## src/rtl/gate_sweep_ctrl_if.sv

```systemverilog
// gate_sweep_ctrl_if: signal bundle between the sweep controller and its
// environment (requester plus the complex gate under test).
//
// Handshake: 'start' is a level request. It has no ready/ack; it is only
// acted on while the controller is idle or done, and 'busy'/'done' report
// where the sweep is. 'vec' drives the gate, and 'dut_y' is the gate's
// combinational response to it. The result outputs are stable whenever
// 'done' is high.
interface gate_sweep_ctrl_if;
  logic       start;
  logic       dut_y;
  logic [5:0] vec;
  logic       busy;
  logic       done;
  logic       pass;
  logic [6:0] err_count;
  logic       fail_valid;
  logic [5:0] fail_vec;

  // Controller side
  modport master (
    input  start,
    input  dut_y,
    output vec,
    output busy,
    output done,
    output pass,
    output err_count,
    output fail_valid,
    output fail_vec
  );

  // Requester / gate-under-test side
  modport slave (
    output start,
    output dut_y,
    input  vec,
    input  busy,
    input  done,
    input  pass,
    input  err_count,
    input  fail_valid,
    input  fail_vec
  );
endinterface

```

## src/rtl/gate_sweep_ctrl.sv

```systemverilog
// gate_sweep_ctrl: exhaustive functional test of one complex gate,
//   Y = ~((A|B) & ((C&D)|(E&F)))
// Walks vec = {A,B,C,D,E,F} through 0..63. Each vector settles for
// SETTLE_CYCLES cycles and is then sampled for one cycle, so every vector
// is held for SETTLE_CYCLES+1 cycles. Mismatches are counted and the first
// failing vector is recorded.
//
// Optional build macro FAIL_HALT_EN: when defined, the first mismatch ends
// the sweep immediately and vec stays on the failing vector.
module gate_sweep_ctrl #(
  parameter int unsigned SETTLE_CYCLES = 2  // legal range 1..15
) (
  input  logic               clk,
  input  logic               rst_n,
  gate_sweep_ctrl_if.master  sweep_if,
  output logic [1:0]         state_o   // debug view of the FSM state
);

  typedef enum logic [1:0] {
    IDLE   = 2'd0,
    SETTLE = 2'd1,
    SAMPLE = 2'd2,
    DONE   = 2'd3
  } state_t;

  // Counter load value: SETTLE lasts SETTLE_CYCLES cycles because it leaves
  // on the edge at which the counter is already zero.
  localparam logic [3:0] SETTLE_RELOAD = 4'(SETTLE_CYCLES - 1);

`ifdef FAIL_HALT_EN
  localparam bit HALT_ON_FAIL = 1'b1;
`else
  localparam bit HALT_ON_FAIL = 1'b0;
`endif

  state_t     state_q, state_d;
  logic [5:0] vec_q, vec_d;
  logic [3:0] cnt_q, cnt_d;
  logic [6:0] err_q, err_d;
  logic       fv_q, fv_d;
  logic [5:0] fvec_q, fvec_d;

  // Golden response of the gate for the vector currently applied
  logic exp_y;
  logic mismatch;

  assign exp_y    = ~((vec_q[5] | vec_q[4]) &
                      ((vec_q[3] & vec_q[2]) | (vec_q[1] & vec_q[0])));
  assign mismatch = (state_q == SAMPLE) && (sweep_if.dut_y != exp_y);

  // State and result registers; reset drops everything, including any
  // partial sweep results.
  always_ff @(posedge clk or negedge rst_n) begin
    if (!rst_n) begin
      state_q <= IDLE;
      vec_q   <= 6'd0;
      cnt_q   <= 4'd0;
      err_q   <= 7'd0;
      fv_q    <= 1'b0;
      fvec_q  <= 6'd0;
    end else begin
      state_q <= state_d;
      vec_q   <= vec_d;
      cnt_q   <= cnt_d;
      err_q   <= err_d;
      fv_q    <= fv_d;
      fvec_q  <= fvec_d;
    end
  end

  // Next-state and datapath updates
  always_comb begin
    state_d = state_q;
    vec_d   = vec_q;
    cnt_d   = cnt_q;
    err_d   = err_q;
    fv_d    = fv_q;
    fvec_d  = fvec_q;

    case (state_q)
      IDLE, DONE: begin
        // Results stay frozen here until a new start clears them.
        if (sweep_if.start) begin
          state_d = SETTLE;
          vec_d   = 6'd0;
          cnt_d   = SETTLE_RELOAD;
          err_d   = 7'd0;
          fv_d    = 1'b0;
          fvec_d  = 6'd0;
        end
      end

      SETTLE: begin
        // start is deliberately not looked at while busy.
        if (cnt_q == 4'd0) begin
          state_d = SAMPLE;
        end else begin
          cnt_d = cnt_q - 4'd1;
        end
      end

      SAMPLE: begin
        // The count is updated on this same edge, so a failure on the
        // last vector is already included when DONE is entered.
        if (mismatch) begin
          err_d = err_q + 7'd1;
          if (!fv_q) begin
            fv_d   = 1'b1;
            fvec_d = vec_q;
          end
        end

        if (HALT_ON_FAIL && mismatch) begin
          // Only the first mismatch can get here: it stops the sweep.
          state_d = DONE;
        end else if (vec_q == 6'd63) begin
          // vec holds at 63; it never wraps.
          state_d = DONE;
        end else begin
          vec_d   = vec_q + 6'd1;
          cnt_d   = SETTLE_RELOAD;
          state_d = SETTLE;
        end
      end

      default: begin
        state_d = IDLE;
      end
    endcase
  end

  // Output decode straight from registers, so reset clears them at once
  assign sweep_if.vec        = vec_q;
  assign sweep_if.busy       = (state_q == SETTLE) || (state_q == SAMPLE);
  assign sweep_if.done       = (state_q == DONE);
  assign sweep_if.pass       = (state_q == DONE) && (err_q == 7'd0);
  assign sweep_if.err_count  = err_q;
  assign sweep_if.fail_valid = fv_q;
  assign sweep_if.fail_vec   = fvec_q;
  assign state_o             = state_q;

endmodule

```

## src/flat_wrapper.sv

```systemverilog
// flat-port wrapper written by rule: the top's interface ports become plain ports
module gate_sweep_ctrl_flat 
#(
  parameter int unsigned SETTLE_CYCLES = 2                      
)
  (clk, rst_n, state_o, sweep_if_start, sweep_if_dut_y, sweep_if_vec, sweep_if_busy, sweep_if_done, sweep_if_pass, sweep_if_err_count, sweep_if_fail_valid, sweep_if_fail_vec);
  gate_sweep_ctrl_if sweep_if_i ();
  input  logic clk;
  input  logic rst_n;
  output logic [1:0] state_o;
  input wire logic [$bits(sweep_if_i.start)-1:0] sweep_if_start;
  input wire logic [$bits(sweep_if_i.dut_y)-1:0] sweep_if_dut_y;
  output wire logic [$bits(sweep_if_i.vec)-1:0] sweep_if_vec;
  output wire logic [$bits(sweep_if_i.busy)-1:0] sweep_if_busy;
  output wire logic [$bits(sweep_if_i.done)-1:0] sweep_if_done;
  output wire logic [$bits(sweep_if_i.pass)-1:0] sweep_if_pass;
  output wire logic [$bits(sweep_if_i.err_count)-1:0] sweep_if_err_count;
  output wire logic [$bits(sweep_if_i.fail_valid)-1:0] sweep_if_fail_valid;
  output wire logic [$bits(sweep_if_i.fail_vec)-1:0] sweep_if_fail_vec;
  assign sweep_if_i.start = sweep_if_start;
  assign sweep_if_i.dut_y = sweep_if_dut_y;
  assign sweep_if_vec = sweep_if_i.vec;
  assign sweep_if_busy = sweep_if_i.busy;
  assign sweep_if_done = sweep_if_i.done;
  assign sweep_if_pass = sweep_if_i.pass;
  assign sweep_if_err_count = sweep_if_i.err_count;
  assign sweep_if_fail_valid = sweep_if_i.fail_valid;
  assign sweep_if_fail_vec = sweep_if_i.fail_vec;
  gate_sweep_ctrl #(.SETTLE_CYCLES(SETTLE_CYCLES)) u_core (.clk(clk), .rst_n(rst_n), .sweep_if(sweep_if_i), .state_o(state_o));
endmodule
```

## config.mk

```make
export PLATFORM = asap7
export DESIGN_NAME = gate_sweep_ctrl_flat
export DESIGN_NICKNAME = d
export VERILOG_FILES = /design/src/rtl/gate_sweep_ctrl_if.sv /design/src/rtl/gate_sweep_ctrl.sv /design/src/flat_wrapper.sv
export SDC_FILE = /design/constraint.sdc
export NUM_CORES = 1
export LEC_CHECK = 0
export BUFFER_PORTS_ARGS = -buffer_cell BUFx2_ASAP7_75t_R
export CAP_MARGIN = 10
export CORE_MARGIN = 2
export CORE_UTILIZATION = 25
export CORNER = TC
export DETAILED_ROUTE_END_ITERATION = 6
export PLACE_DENSITY = 0.53
export SLEW_MARGIN = 10
export SYNTH_ARGS = -nofsm -noshare
export SYNTH_HDL_FRONTEND = slang
export SYNTH_SLANG_ARGS = --single-unit
```

## constraint.sdc

```tcl
# times in ps, capacitances in fF
create_clock -name clk -period 620 [get_ports clk]
set_input_delay 31 -clock clk [delete_from_list [all_inputs] [get_ports clk]]
set_output_delay 31 -clock clk [all_outputs]
set_load 5 [all_outputs]
```

==> Word level (Yosys, flattened, before mapping) <==
Cells that the tools add are included.
{ "op_classes": {"n_mux": 20, "n_eq_ne": 11, "n_addsub": 3, "n_reduce_logical": 13, "n_bitwise": 6} }
{ "op_table": {"columns": ["cell", "n"], "rows": [
  ["2-to-1 mux 6 bit", 4],
  ["one-hot mux 6 bit (2 select lines)", 2],
  ["2-to-1 mux 7 bit", 2],
  ["one-hot mux 7 bit (2 select lines)", 1],
  ["2-to-1 mux 4 bit", 3],
  ["one-hot mux 4 bit (3 select lines)", 1],
  ["AND reduction 3 bit", 3],
  ["!= test 2 bit (second input constant)", 4],
  ["adder 7 x 1 -> 7 bit (second input constant)", 1],
  ["zero test 7 bit", 1],
  ["adder 6 x 1 -> 6 bit (second input constant)", 1],
  ["== test 6 bit (second input constant)", 1],
  ["2-to-1 mux 2 bit", 3],
  ["one-hot mux 2 bit (3 select lines)", 1],
  ["== test 2 bit (second input constant)", 2],
  ["zero test 4 bit", 1],
  ["!= test 2 x 1 -> 1 bit (second input constant)", 2],
  ["AND reduction 4 bit", 1],
  ["subtractor 4 x 1 -> 4 bit (second input constant)", 1],
  ["bitwise AND 1 bit", 3],
  ["== test 2 x 1 -> 1 bit (second input constant)", 1],
  ["logical AND 1 bit", 2],
  ["zero test 2 bit", 1],
  ["2-to-1 mux 1 bit", 2],
  ["other kinds (8)", 9]
]} }
{ "totals": {"out_inout_bits": 25, "input_bits": 4, "reg_bits": 26} }

==> Depth between registers and ports, before layout <==
Gate-level depths: netlist of the first run.
{ "depth": {"depth_word": 8, "ltp_mapped": 6, "mapped_depth_nobuf": 5} }

==> Worst setup path before layout of the first run <==
No wires, ideal clock.
{ "synth_path": {"path_type": "flip-flop to flip-flop", "startpoint": "register u_core.state_q[1], in the netlist u_core.state_o[1]", "endpoint": "register u_core.err_q[2], in the netlist u_core.sweep_if.err_count[2]", "t_arrival_ps": 243.2, "setup_time_ps": 22.6, "stages_incl_launch_ff": 7, "n_path_buf": 2, "slack_ps": 354.3, "cell_sequence": "DFFASRHQNx1 -> INVx2 -> AND2x4 -> AND3x1 -> BUFx6f -> BUFx4f -> AO32x1"} }
{ "synth_between": {"elab_chain_cells": 4, "elab_cells_between_ends": 10, "classes_between": "4 x eq/ne; 1 x mux; 5 x reduce/logical"} }
{ "synth_lines": {"columns": ["item", "line", "rtl"], "rows": [
  ["from (decl)", "gate_sweep_ctrl.sv:36", "state_t state_q, state_d;"],
  ["from (signal assigned)", "gate_sweep_ctrl.sv:62", "state_q <= state_d;"],
  ["== test 2 bit, or another cell as far along", "gate_sweep_ctrl.sv:80", "case (state_q)"],
  ["OR reduction 2 bit / logical AND 1 bit (equally long branches)", "gate_sweep_ctrl.sv:80, gate_sweep_ctrl.sv:49", null],
  ["!= test 2 bit (no source line), or another cell as far along", null, null],
  ["AND reduction 3 bit (no source line)", null, null],
  ["to (signal assigned)", "gate_sweep_ctrl.sv:65", "err_q <= err_d;"],
  ["to (decl)", "gate_sweep_ctrl.sv:39", "logic [6:0] err_q, err_d;"]
]} }
Parallel ways exist; a longest one is shown, timed or not.
A chain may end at the register's enable or synchronous reset.

==> Worst setup path in the final report of the first run <==
{ "layout_path": {"startpoint": "register u_core.state_q[1], in the netlist u_core.state_o[1]", "endpoint": "register u_core.err_q[3], in the netlist u_core.sweep_if.err_count[3]"} }
Same word-level chain as after synthesis.

==> summary.txt, run 1 <==
Layout
  – Fin nets: 201
  – Commonest cells after routing, fill and taps aside: 32 x BUFx2, 26 x DFFASRHQNx1, 26 x TIEHIx1
  – Share of post-route cells with drive strength above 1: 0.281
  – Commonest non-fill, non-tap cell in the layout: BUFx2
  – Fin util: 0.330
  – Non-Filler Instances: 260
  – Area Growth Syn to Fin: 24.3%
  – Post-route cell area: 25.5 um2
  – Number of diodes: 0

Timing
  – Fin crit share: 0.515
  – Worst-margin pin slew: roughly 130 ps
  – Min Tclk post-route: around 320 ps
  – Fin. Hold Viols: 0
  – Worst hold slack: 2.83 ps
  – Fmax: 3.13 GHz
  – Slew headroom: 0.584
  – Worst clock skew: about 4.8 ps
  – Final setup vio count: 0
  – Setup TNS: 0 ps
  – Final Max Tran Viols: 0
  – RSZ-0062 raised after global routing: no

Setup path
  – Arr. time, crit path: 371 ps
  – FF-to-FF Start: u_core.state_o[1]$_DFFE_PN0P_
  – CP Class: flip-flop to flip-flop
  – CP required: about 670 ps
  – CP cell instances: INVx2 -> AND2x4 -> AND3x1 -> NOR2x2 -> AO32x1
  – Worst-path fanout max: 19
  – Worst setup EP type: flip-flop
  – CP Launch Type: flip-flop
  – Worst Reg2Reg Path Length in Cells: 5
  – Critical Path Max Stage Delay: 90 ps
  – R2r endpoint: u_core.sweep_if.err_count[3]$_DFFE_PN0P_
  – Crit-path slowest cell: DFFASRHQNx1
  – Internal reg-to-reg setup slack: 301 ps

Drt
  – DRT iter0 DRCs: 72
  – Routed Antenna Nets: 0
  – Routed wire length per instance: 1.70 um
  – Post-Route WL: 443 um
  – WL M3: 209 um
  – WL M4: 33 um
  – Via count: 1489
  – DR vias/cell: between 5 and 6
  – Remaining DRCs: 0
  – Wl on M2: 181 um
  – TritonRoute pass-1 iters: 3

Placement
  – Placed cell areas: 25.2 um2
  – Number of port buffers: 28
  – GP Congestion: approximately 0.53
  – Placed Instances: ~260
  – HPWL Detailed: between 300 and 400 um

Synth
  – Adder-cell share of the synthesized area: 0.00639
  – Avg Inst Size Synth: 0.146 um2
  – Xor-xnor portion of the synthesized cell area: 0.0248
  – Simple-gate share of the synthesized area: 0.235
  – Synth warn: 1
  – Netlist Area Pre-Place: between 20 and 25 um2
  – Netlist cell types: 31
  – Syn Inst Count: 141
  – Synth Register Bits: 26
  – Sequential fraction of the synthesis area: 0.480
  – Area fraction in compound gates after synthesis: 0.179
  – Largest family of logic cells by synthesized area: simple AND/OR/NAND/NOR gates

Hold path
  – Worst min-delay path startpoint: sweep_if_start
  – Hold Path End: u_core.state_o[1]$_DFFE_PN0P_
  – Hold path depth: 3
  – HP Class: input port to flip-flop

Floorplan
  – Die ar.: ~170 um2
  – Initial Utilization: 0.265
  – Row count: 32
  – IO Pins: 29
  – Core box area: 77.4 um2
  – Chip Height: 13.1 um
  – Chip width: 13.1 um

CTS
  – Clock network latency to the later pin of the worst-skew pair: 52 ps
  – Max clock buf depth: 2
  – Clock root buffer: BUFx2
  – CTS Buf Count: 3
  – CTS tree: done
  – Clock transition at the registers of the reported paths: 46 ps
  – H-Tree Level Count: 1
  – CTS Sinks: 26
  – Postcts setup bufs: 0
  – Resize count post-CTS: 0
  – Hold Buf Count CTS: 1

Power
  – Peak VDD IR: 0.00190 V
  – Pwr Density: 7850 mW/mm2
  – Pleak: between 15 and 20 nW

GRT
  – First-pass GRT wire length: 696 um
  – Largest net degree at the start of global routing: 27
  – GRT overflow: 0
  – Number of global-route vias before repair: 1340
  – Total track usage: 0.0320

Run status
  – Status: completed

Run
  – Max Cap Violations: 0
## flip-flops by register name, summed over array words and instances, names as in the netlist
register	cells
u_core.state_o	2
u_core.sweep_if.err_count	7
u_core.sweep_if.fail_vec	6
u_core.sweep_if.fail_valid	1
u_core.sweep_if.vec	6
u_core.cnt_q	4
## per-stage QoR
step / total power [mW] / setup WS (ps)
final: 0.200 / 301
after global routing: 0.209 / 291
after CTS: 0.202 / 302
after detailed placement: 0.181 / 306
after global placement: 0.181 / 305
after floorplan: 0.159 / 354
## Yosys cell counts
cell type    instances  share of area
DFFASRHQNx1         26           0.48
INVx1               23          0.049
AO21x1               9          0.038
NOR2x1               9          0.038
AO32x1               8          0.045
AND3x1               7          0.030
AND2x2               6          0.026
NAND2x1              6          0.026
AOI21x1              5          0.028
OR3x1                5          0.021
OA21x2               4          0.020
AO221x1              3          0.021
OR4x1                3          0.015
AND2x4               2          0.014
AND4x1               2         0.0099
AND5x1               2          0.011
BUFx4f               2          0.011
INVx2                2         0.0057
NOR2x2               2          0.014
NOR3x1               2          0.016
OR2x2                2         0.0085
XNOR2x1              2          0.017
BUFx6f               1         0.0071
MAJx2                1         0.0064
OA211x2              1         0.0057
OA22x2               1         0.0071
OAI21x1              1         0.0057
OAI22x1              1         0.0071
OR5x1                1         0.0057
TIEHIx1              1         0.0021
XNOR2x2              1         0.0078
## metal layers
metal / track usage / share of wire / vias up
M3: 0.0614 / 0.47 / 62
M2: 0.0712 / 0.41 / 844
M7: 0 / 0 / -
M6: 0 / 0 / 0
M1: - / - / 566
M4: 0.0137 / 0.074 / 17
M5: 0.00994 / 0.041 / 0
## worst max-delay path by stage
stage,from,endpoint,slack [ps],cells after the start
floorplan,u_core.state_o[1]$_DFFE_PN0P_,u_core.sweep_if.err_count[2]$_DFFE_PN0P_,354,6
global placement,u_core.state_o[1]$_DFFE_PN0P_,u_core.sweep_if.err_count[3]$_DFFE_PN0P_,305,5
detailed placement,u_core.state_o[1]$_DFFE_PN0P_,u_core.sweep_if.err_count[3]$_DFFE_PN0P_,306,5
CTS,u_core.state_o[1]$_DFFE_PN0P_,u_core.sweep_if.err_count[3]$_DFFE_PN0P_,302,5
global route,u_core.state_o[1]$_DFFE_PN0P_,u_core.sweep_if.err_count[3]$_DFFE_PN0P_,291,5
finish,u_core.state_o[1]$_DFFE_PN0P_,u_core.sweep_if.err_count[3]$_DFFE_PN0P_,301,5
## cells by family (layout without fill, tap and decap cells)
kind of cell	Yosys count	count (layout)
AOI/OAI and AO/OA	33	33
xor gates and xnor gates	3	3
adders and majority gates	1	1
buffers and inverters	28	58
DFF	26	26
other	1	26
and+or+nand+nor	49	49
## power by group
group | leakage, nW | switching, mW | internal (mW)
logic | 12.6 | 0.0695 | 0.0443
registers | 3.96 | 0.0148 | 0.0500
clock network | 0.281 | 0.0159 | 0.00576
## worst max-delay path, delay by kind of cell, from the launching register on
family          cells  cell delay (ps)
buf+inv             1               38
flops               1               90
simple gates        3              147
compound gates      1               40
## final cells by class
type                       count  area (um2)
tie                           26        1.14
sequential                    26        9.86
tap                           64        1.87
inverter                      25        1.12
clock buffer                   3       0.219
clock inverter                 1      0.0729
multi-input combinational     86        9.14
timing repair buffer          29        2.11
fill                         392        51.9
Note: power is estimated with default switching activity, not from simulation.
==> run 2, diff against run 1 <==
--- a/config.mk
+++ b/config.mk
@@ -11,7 +11,7 @@
 export CORE_UTILIZATION = 25
 export CORNER = TC
 export DETAILED_ROUTE_END_ITERATION = 6
-export PLACE_DENSITY = 0.53
+export PLACE_DENSITY = 0.54
 export SLEW_MARGIN = 10
 export SYNTH_ARGS = -nofsm -noshare
 export SYNTH_HDL_FRONTEND = slang
==> constraint.sdc (replaced) <==
# times in ps, capacitances in fF
create_clock -name clk -period 270 [get_ports clk]
set_input_delay 13.5 -clock clk [delete_from_list [all_inputs] [get_ports clk]]
set_output_delay 13.5 -clock clk [all_outputs]
set_load 5 [all_outputs]
==> run 2 against run 1 <==
  * Hold slack got worse by 1.8 ps
  * Count of clock-buffer cells in the layout rose by 1
  * Global-route usage rose by 0.089 points
  * First-iteration DRC count fell by 31%
  * Critical path type unchanged
  * Largest cell class unchanged
  * Highest routed layer unchanged
==> summary.txt, run 2 (synthesized netlist as in run 1, its figures left out) <==
CTS
  – Clock root buffer: BUFx2
  – CTS Buf Count: 3 (unchanged)
  – Max clock buf depth: 2 (unchanged)
  – CTS tree: done
  – Clock transition at the registers of the reported paths: 45 ps (about the same)
  – CTS Sinks: 26 (unchanged)
  – H-Tree Level Count: 1 (unchanged)
  – Clock network latency to the later pin of the worst-skew pair: 51 ps (about the same)

Setup path
  – CP required: 307 ps (-365 ps)
  – CP Buf/Inv Count: 1 (unchanged)
  – Crit. Startpoint: u_core.state_o[1]$_DFFE_PN0P_
  – FF-to-FF Start: u_core.state_o[1]$_DFFE_PN0P_
  – Crit-path slowest cell: DFFASRHQNx1
  – Worst setup EP type: flip-flop
  – Worst-path fanout max: 7 (-12)
  – CP delay by family, top: simple AND/OR/NAND/NOR gates
  – CP Class: flip-flop to flip-flop
  – CP Launch Type: flip-flop
  – Arr. time, crit path: 302 ps (-69 ps)
  – CP cell instances: BUFx3 -> XNOR2x2 -> AND2x4 -> OR3x1 -> OA21x2 -> NOR2x1
  – Critical Path Max Stage Delay: 80 ps (-10 ps)

Floorplan
  – Initial Utilization: 0.265 (unchanged)
  – Chip Height: 13.1 um (unchanged)
  – Die ar.: 171 um2 (unchanged)
  – IO Pins: 29 (unchanged)
  – Chip width: 13.1 um (unchanged)
  – Core box area: 77.4 um2 (unchanged)
  – Row count: 32 (unchanged)

Drt
  – Post-Route WL: 459 um (+3.6%)
  – Wl on M2: 184 um (+1.7%)
  – DRT iter0 DRCs: 50 (-31%)
  – Remaining DRCs: 0 (unchanged)
  – Via count: 1547 (+3.9%)
  – WL M4: 28 um (-15%)
  – DR vias/cell: 5.63 (-1.8%)
  – TritonRoute pass-1 iters: 2 (-1)
  – Routed Antenna Nets: 0 (unchanged)
  – Routed wire length per instance: 1.67 um (-2.0%)
  – WL M3: 226 um (+8.1%)

Timing
  – Slew headroom: 0.634 (+0.0501)
  – Final Max Tran Viols: 0 (unchanged)
  – Min Tclk post-route: 265 ps (-54.4 ps)
  – Fmax: 3.77 GHz (+21%)
  – Fin crit share: 0.982 (+0.466)
  – Worst clock skew: 5.61 ps (+0.858 ps)
  – Worst-margin pin slew: 117 ps (-16.0 ps)
  – Final setup vio count: 0 (unchanged)
  – Fin. Hold Viols: 0 (unchanged)
  – RSZ-0062 raised after global routing: yes
  – Setup TNS: 0 ps (unchanged)

Placement
  – GP Congestion: 0.534 (+0.23%)
  – HPWL Detailed: 360 um (+4.5%)
  – Placed cell areas: 26.2 um2 (+4.1%)
  – Number of port buffers: 28 (unchanged)
  – Placed Instances: 266 (+4.3%)

Layout
  – Commonest cells after routing, fill and taps aside: 33 x BUFx2, 26 x DFFASRHQNx1, 26 x TIEHIx1
  – Non-Filler Instances: 275 (+5.8%)
  – Commonest non-fill, non-tap cell in the layout: BUFx2
  – Post-route cell area: 27.2 um2 (+6.5%)
  – Area Growth Syn to Fin: 32.4%
  – Largest register FFs: 7 (unchanged)
  – Share of post-route cells with drive strength above 1: 0.346 (+0.0654)
  – Fin nets: 216 (+7.5%)
  – Number of diodes: 0 (unchanged)

GRT
  – Total track usage: 0.0329 (+0.000888)
  – First-pass GRT wire length: 726 um (+4.3%)
  – GRT overflow: 0 (unchanged)
  – Number of global-route vias before repair: 1460 (+9.0%)
  – Largest net degree at the start of global routing: 27 (unchanged)

Power
  – Pwr Density: 18400 mW/mm2 (+130%)
  – Pleak: 19.3 nW (+15%)
  – Overall Power: 0.500 mW (+150%)
  – Peak VDD IR: 0.00469 V (+150%)

Hold path
  – HP Class: input port to async pin

Run status
  – Status: completed

Run
  – Max Cap Violations: 0 (unchanged)
## run 2: cell count changes in the layout (fill, tap and decap cells not counted)
cell / change
BUFx8: +1
AND5x1: -1
AND5x2: +1
AND3x2: +2
BUFx6f: +1
AND3x1: -2
INVx3: -1
BUFx3: +13
BUFx2: +1
## run 2: final timing paths
check / depth (start not counted) / slack (ps) / end
max in group asynchronous: 3 / 235 / u_core.sweep_if.fail_vec[2]$_DFFE_PN0P_
min in group clk: 4 / 2 / u_core.state_o[1]$_DFFE_PN0P_
setup / recovery: 6 / 5 / u_core.cnt_q[3]$_DFFE_PN0P_
hold reg to reg: 1 / 57 / u_core.cnt_q[3]$_DFFE_PN0P_
setup reg to reg: 6 / 5 / u_core.cnt_q[3]$_DFFE_PN0P_
hold / removal: 3 / 1 / u_core.cnt_q[3]$_DFFE_PN0P_
## run 2: stage by stage
step           worst slack, ps  hold WS, ps   util
3_5_place_dp              5.96         36.6  0.338
3_3_place_gp              9.24         36.8  0.338
5_1_grt                 -0.406         2.96  0.351
2_1_floorplan             4.25        -7.66      -
6_report                  4.96         1.03  0.351
4_1_cts                   3.33         1.50  0.347
## run 2: cell type report
type	count	area, um2
inverter	25	1.12
clock buffer	4	0.394
tie	26	1.14
tap	64	1.87
multi-input combinational	86	9.35
fill	404	50.3
timing repair buffer	44	3.47
sequential	26	9.86
## run 2: worst reg2reg max path, delay by kind of cell (launching register included)
family	cells	stage delay, ps
AND/OR/NAND/NOR	3	82
flip-flops	1	80
XOR/XNOR	1	36
AO/OA/AOI/OAI	1	27
buffers and inverters	1	26
## run 2: power by group
| part | leakage (nW) | internal, mW | total, mW | switching (mW) |
|---|---|---|---|---|
| logic | 14.9 | 0.127 | 0.307 | 0.181 |
| registers | 3.96 | 0.115 | 0.134 | 0.0195 |
| clock network | 0.443 | 0.0240 | 0.0582 | 0.0342 |
| total | 19.3 | 0.265 | 0.500 | 0.234 |
## run 2: repair_timing
action	4_1_cts	5_1_grt
endpoints found under the setup margin	1	5
pin swaps	0	4
resized for setup	0	4
setup buffers	1	1
hold buffers	3	0
hold endpoints to repair	27	0
## run 2: per-layer routing
layer	vias up	share of wire	track usage
M7	-	0	0
M6	0	0	0
M5	0	0.041	0.00970
M4	21	0.061	0.0137
M3	49	0.49	0.0659
M2	881	0.40	0.0706
M1	596	-	-
==> run 3, diff against run 2 <==
--- a/config.mk
+++ b/config.mk
@@ -12,6 +12,7 @@
 export CORNER = TC
 export DETAILED_ROUTE_END_ITERATION = 6
 export PLACE_DENSITY = 0.54
+export REMOVE_ABC_BUFFERS = 1
 export SLEW_MARGIN = 10
 export SYNTH_ARGS = -nofsm -noshare
 export SYNTH_HDL_FRONTEND = slang
==> run 3 against run 2 <==
  * Sequential power is essentially flat
  * Global-route usage about the same
  * Worst setup slack lost 0.61 ps
  * Die area unchanged
  * First-iteration DRC count fell by 70%
  * Fmax down 0.23%
  * Combinational power barely moved
  * Non-clock buffer count increased by 2
  * Largest cell class unchanged
  * Highest routed layer unchanged
==> summary.txt, run 3 (synthesized netlist as in run 1, its figures left out) <==
Power
  – Flop pwr share: 0.273 (+0.004)
  – Pwr Density: 18400 mW/mm2 (about the same)
  – Pint: 0.266 mW (+0.21%)
  – Clock network fraction of design power: 0.116 (about the same)
  – Peak VDD IR: 0.00600 V (+28%)
  – Switching Power: 0.236 mW (+0.85%)
  – Pleak: 19.5 nW (+1.1%)
  – Net Sw Frac: 0.470 (+0.00158)
  – Power share of the combinational group: 0.611 (-0.004)

Setup path
  – CP Buf/Inv Count: 1 (unchanged)
  – Crit-path slowest cell: DFFASRHQNx1
  – Internal reg-to-reg setup slack: 4 ps (about the same)
  – Arr. time, crit path: 305 ps (+3 ps)
  – Critical Path Max Stage Delay: 79 ps (about the same)
  – Worst Reg2Reg Path Length in Cells: 6 (unchanged)
  – CP Class: flip-flop to flip-flop
  – Worst-path fanout max: 19 (+12)
  – CP Launch Type: flip-flop
  – CP cell instances: OA22x2 -> OR3x1 -> AND3x1 -> BUFx6f -> OAI22x1 -> AO32x1
  – FF-to-FF Start: u_core.sweep_if.vec[1]$_DFFE_PN0P_
  – R2r endpoint: u_core.sweep_if.fail_vec[1]$_DFFE_PN0P_
  – Worst setup EP type: flip-flop
  – CP required: 309 ps (+3 ps)
  – CP delay by family, top: compound AO/OA/AOI/OAI gates

GRT
  – M2 Use GR: 0.0706 (about the same)
  – M4 usage: 0.0147 (+0.000947)
  – First-pass GRT wire length: 717 um (-1.2%)
  – GRT overflow: 0 (unchanged)
  – Global route hottest layer: M2
  – Routing usage on M3: 0.0654 (-0.000540)
  – Largest net degree at the start of global routing: 27 (unchanged)
  – Total track usage: 0.0329 (about the same)
  – Number of global-route vias before repair: 1442 (-1.2%)

Layout
  – Fin nets: 218 (+0.93%)
  – Share of post-route cells with drive strength above 1: 0.343 (-0.00325)
  – Number of diodes: 0 (unchanged)
  – Largest register FFs: 7 (unchanged)
  – Area Growth Syn to Fin: 33.1%
  – Commonest cells after routing, fill and taps aside: 34 x BUFx2, 26 x DFFASRHQNx1, 26 x TIEHIx1
  – Commonest non-fill, non-tap cell in the layout: BUFx2
  – Fin util: 0.353 (+0.00188)

Floorplan
  – Die ar.: 171 um2 (unchanged)
  – Row count: 32 (unchanged)
  – Chip Height: 13.1 um (unchanged)
  – Chip width: 13.1 um (unchanged)
  – Initial Utilization: 0.265 (unchanged)
  – Core box area: 77.4 um2 (unchanged)
  – IO Pins: 29 (unchanged)

CTS
  – CTS tree: done
  – Clock transition at the registers of the reported paths: 45 ps (about the same)
  – Clock root buffer: BUFx2
  – Max clock buf depth: 2 (unchanged)
  – H-Tree Level Count: 1 (unchanged)
  – Clock network latency to the later pin of the worst-skew pair: 51 ps (about the same)
  – CTS Buf Count: 3 (unchanged)
  – CTS Sinks: 26 (unchanged)

Timing
  – Fin crit share: 0.984 (+0.00227)
  – Setup TNS: 0 ps (unchanged)
  – Worst hold slack: 1.59 ps (+0.562 ps)
  – Slew headroom: 0.638 (+0.00473)
  – Fmax: 3.76 GHz (-0.23%)
  – Final Max Tran Viols: 0 (unchanged)
  – Min Tclk post-route: 266 ps (+0.614 ps)
  – Fin. Hold Viols: 0 (unchanged)
  – Worst-margin pin slew: 116 ps (-1.51 ps)
  – RSZ-0062 raised after global routing: yes
  – PnR worst setup slack: 4.35 ps (-0.614 ps)
  – Worst clock skew: 5.14 ps (-0.472 ps)
  – Final setup vio count: 0 (unchanged)

Placement
  – HPWL Detailed: 353 um (-2.0%)
  – GP Congestion: 0.542 (+1.7%)
  – Dpl ws: 2.85 ps (-3.11 ps)
  – Number of port buffers: 28 (unchanged)

Hold path
  – HP Class: input port to async pin

Run status
  – Status: completed

Drt
  – DRT iter0 DRCs: 15 (-70%)
  – DR vias/cell: 5.77 (+2.5%)
  – Post-Route WL: 465 um (+1.3%)
  – TritonRoute pass-1 iters: 2 (unchanged)
  – Routed Antenna Nets: 0 (unchanged)
  – Routed wire length per instance: 1.68 um (+0.58%)
  – Remaining DRCs: 0 (unchanged)
  – Via count: 1597 (+3.2%)

Run
  – Max Cap Violations: 0 (unchanged)
[run 3: layout make-up]
type / count / area, um2
Fill cell: 403 / 50.1
Sequential cell: 26 / 9.86
Multi-Input combinational cell: 86 / 9.32
Timing Repair Buffer: 46 / 3.63
Tap cell: 64 / 1.87
Inverter: 25 / 1.14
Tie cell: 26 / 1.14
Clock buffer: 4 / 0.394
[run 3: what timing repair did]
action,in CTS,in global routing
setup endpoints to repair,2,13
hold buffers,4,0
resized for setup,0,3
hold endpoints to repair,27,0
setup buffers,2,4
pin swaps,0,7
[run 3: worst reg2reg max path: cells and delay by family (launching register included)]
kind	cells	stage delay (ps)
flops	1	79
simple gates	2	49
buf+inv	1	25
compound gates	3	101
[run 3: worst max path at each step]
stage | cells after the start | to | startpoint
detailed placement | 5 | u_core.sweep_if.vec[3]$_DFFE_PN0P_ | u_core.sweep_if.vec[3]$_DFFE_PN0P_
global placement | 6 | u_core.sweep_if.fail_vec[0]$_DFFE_PN0P_ | u_core.sweep_if.vec[3]$_DFFE_PN0P_
CTS | 5 | u_core.sweep_if.vec[3]$_DFFE_PN0P_ | u_core.sweep_if.vec[4]$_DFFE_PN0P_
finish | 6 | u_core.sweep_if.fail_vec[1]$_DFFE_PN0P_ | u_core.sweep_if.vec[1]$_DFFE_PN0P_
floorplan | 5 | u_core.sweep_if.err_count[5]$_DFFE_PN0P_ | u_core.state_o[1]$_DFFE_PN0P_
global route | 4 | sweep_if_pass | u_core.state_o[1]$_DFFE_PN0P_
[run 3: stage by stage]
step / instances / instance area [um2] / total power [mW]
floorplan: 163 / 21.3 / 0.358
global placement: 263 / 25.9 / 0.435
detailed placement: 263 / 25.9 / 0.434
CTS: 273 / 26.8 / 0.495
global route: 277 / 27.3 / 0.523
finish: 277 / 27.3 / 0.502
[run 3: layer usage]
metal	vias to the layer above	share of wire	routed length (um)
M1	600	-	-
M2	897	0.38	178
M3	78	0.49	227
M4	22	0.084	39
M5	0	0.043	20
M6	0	0	0
M7	-	0	0
[run 3: power groups by stage]
stage / combinational (mW) / sequential (mW) / clock [mW]
floorplan: 0.210 / 0.148 / 0
global placement: 0.291 / 0.144 / 0
detailed placement: 0.290 / 0.144 / 0
CTS: 0.299 / 0.137 / 0.0594
global route: 0.322 / 0.139 / 0.0624
finish: 0.307 / 0.137 / 0.0585
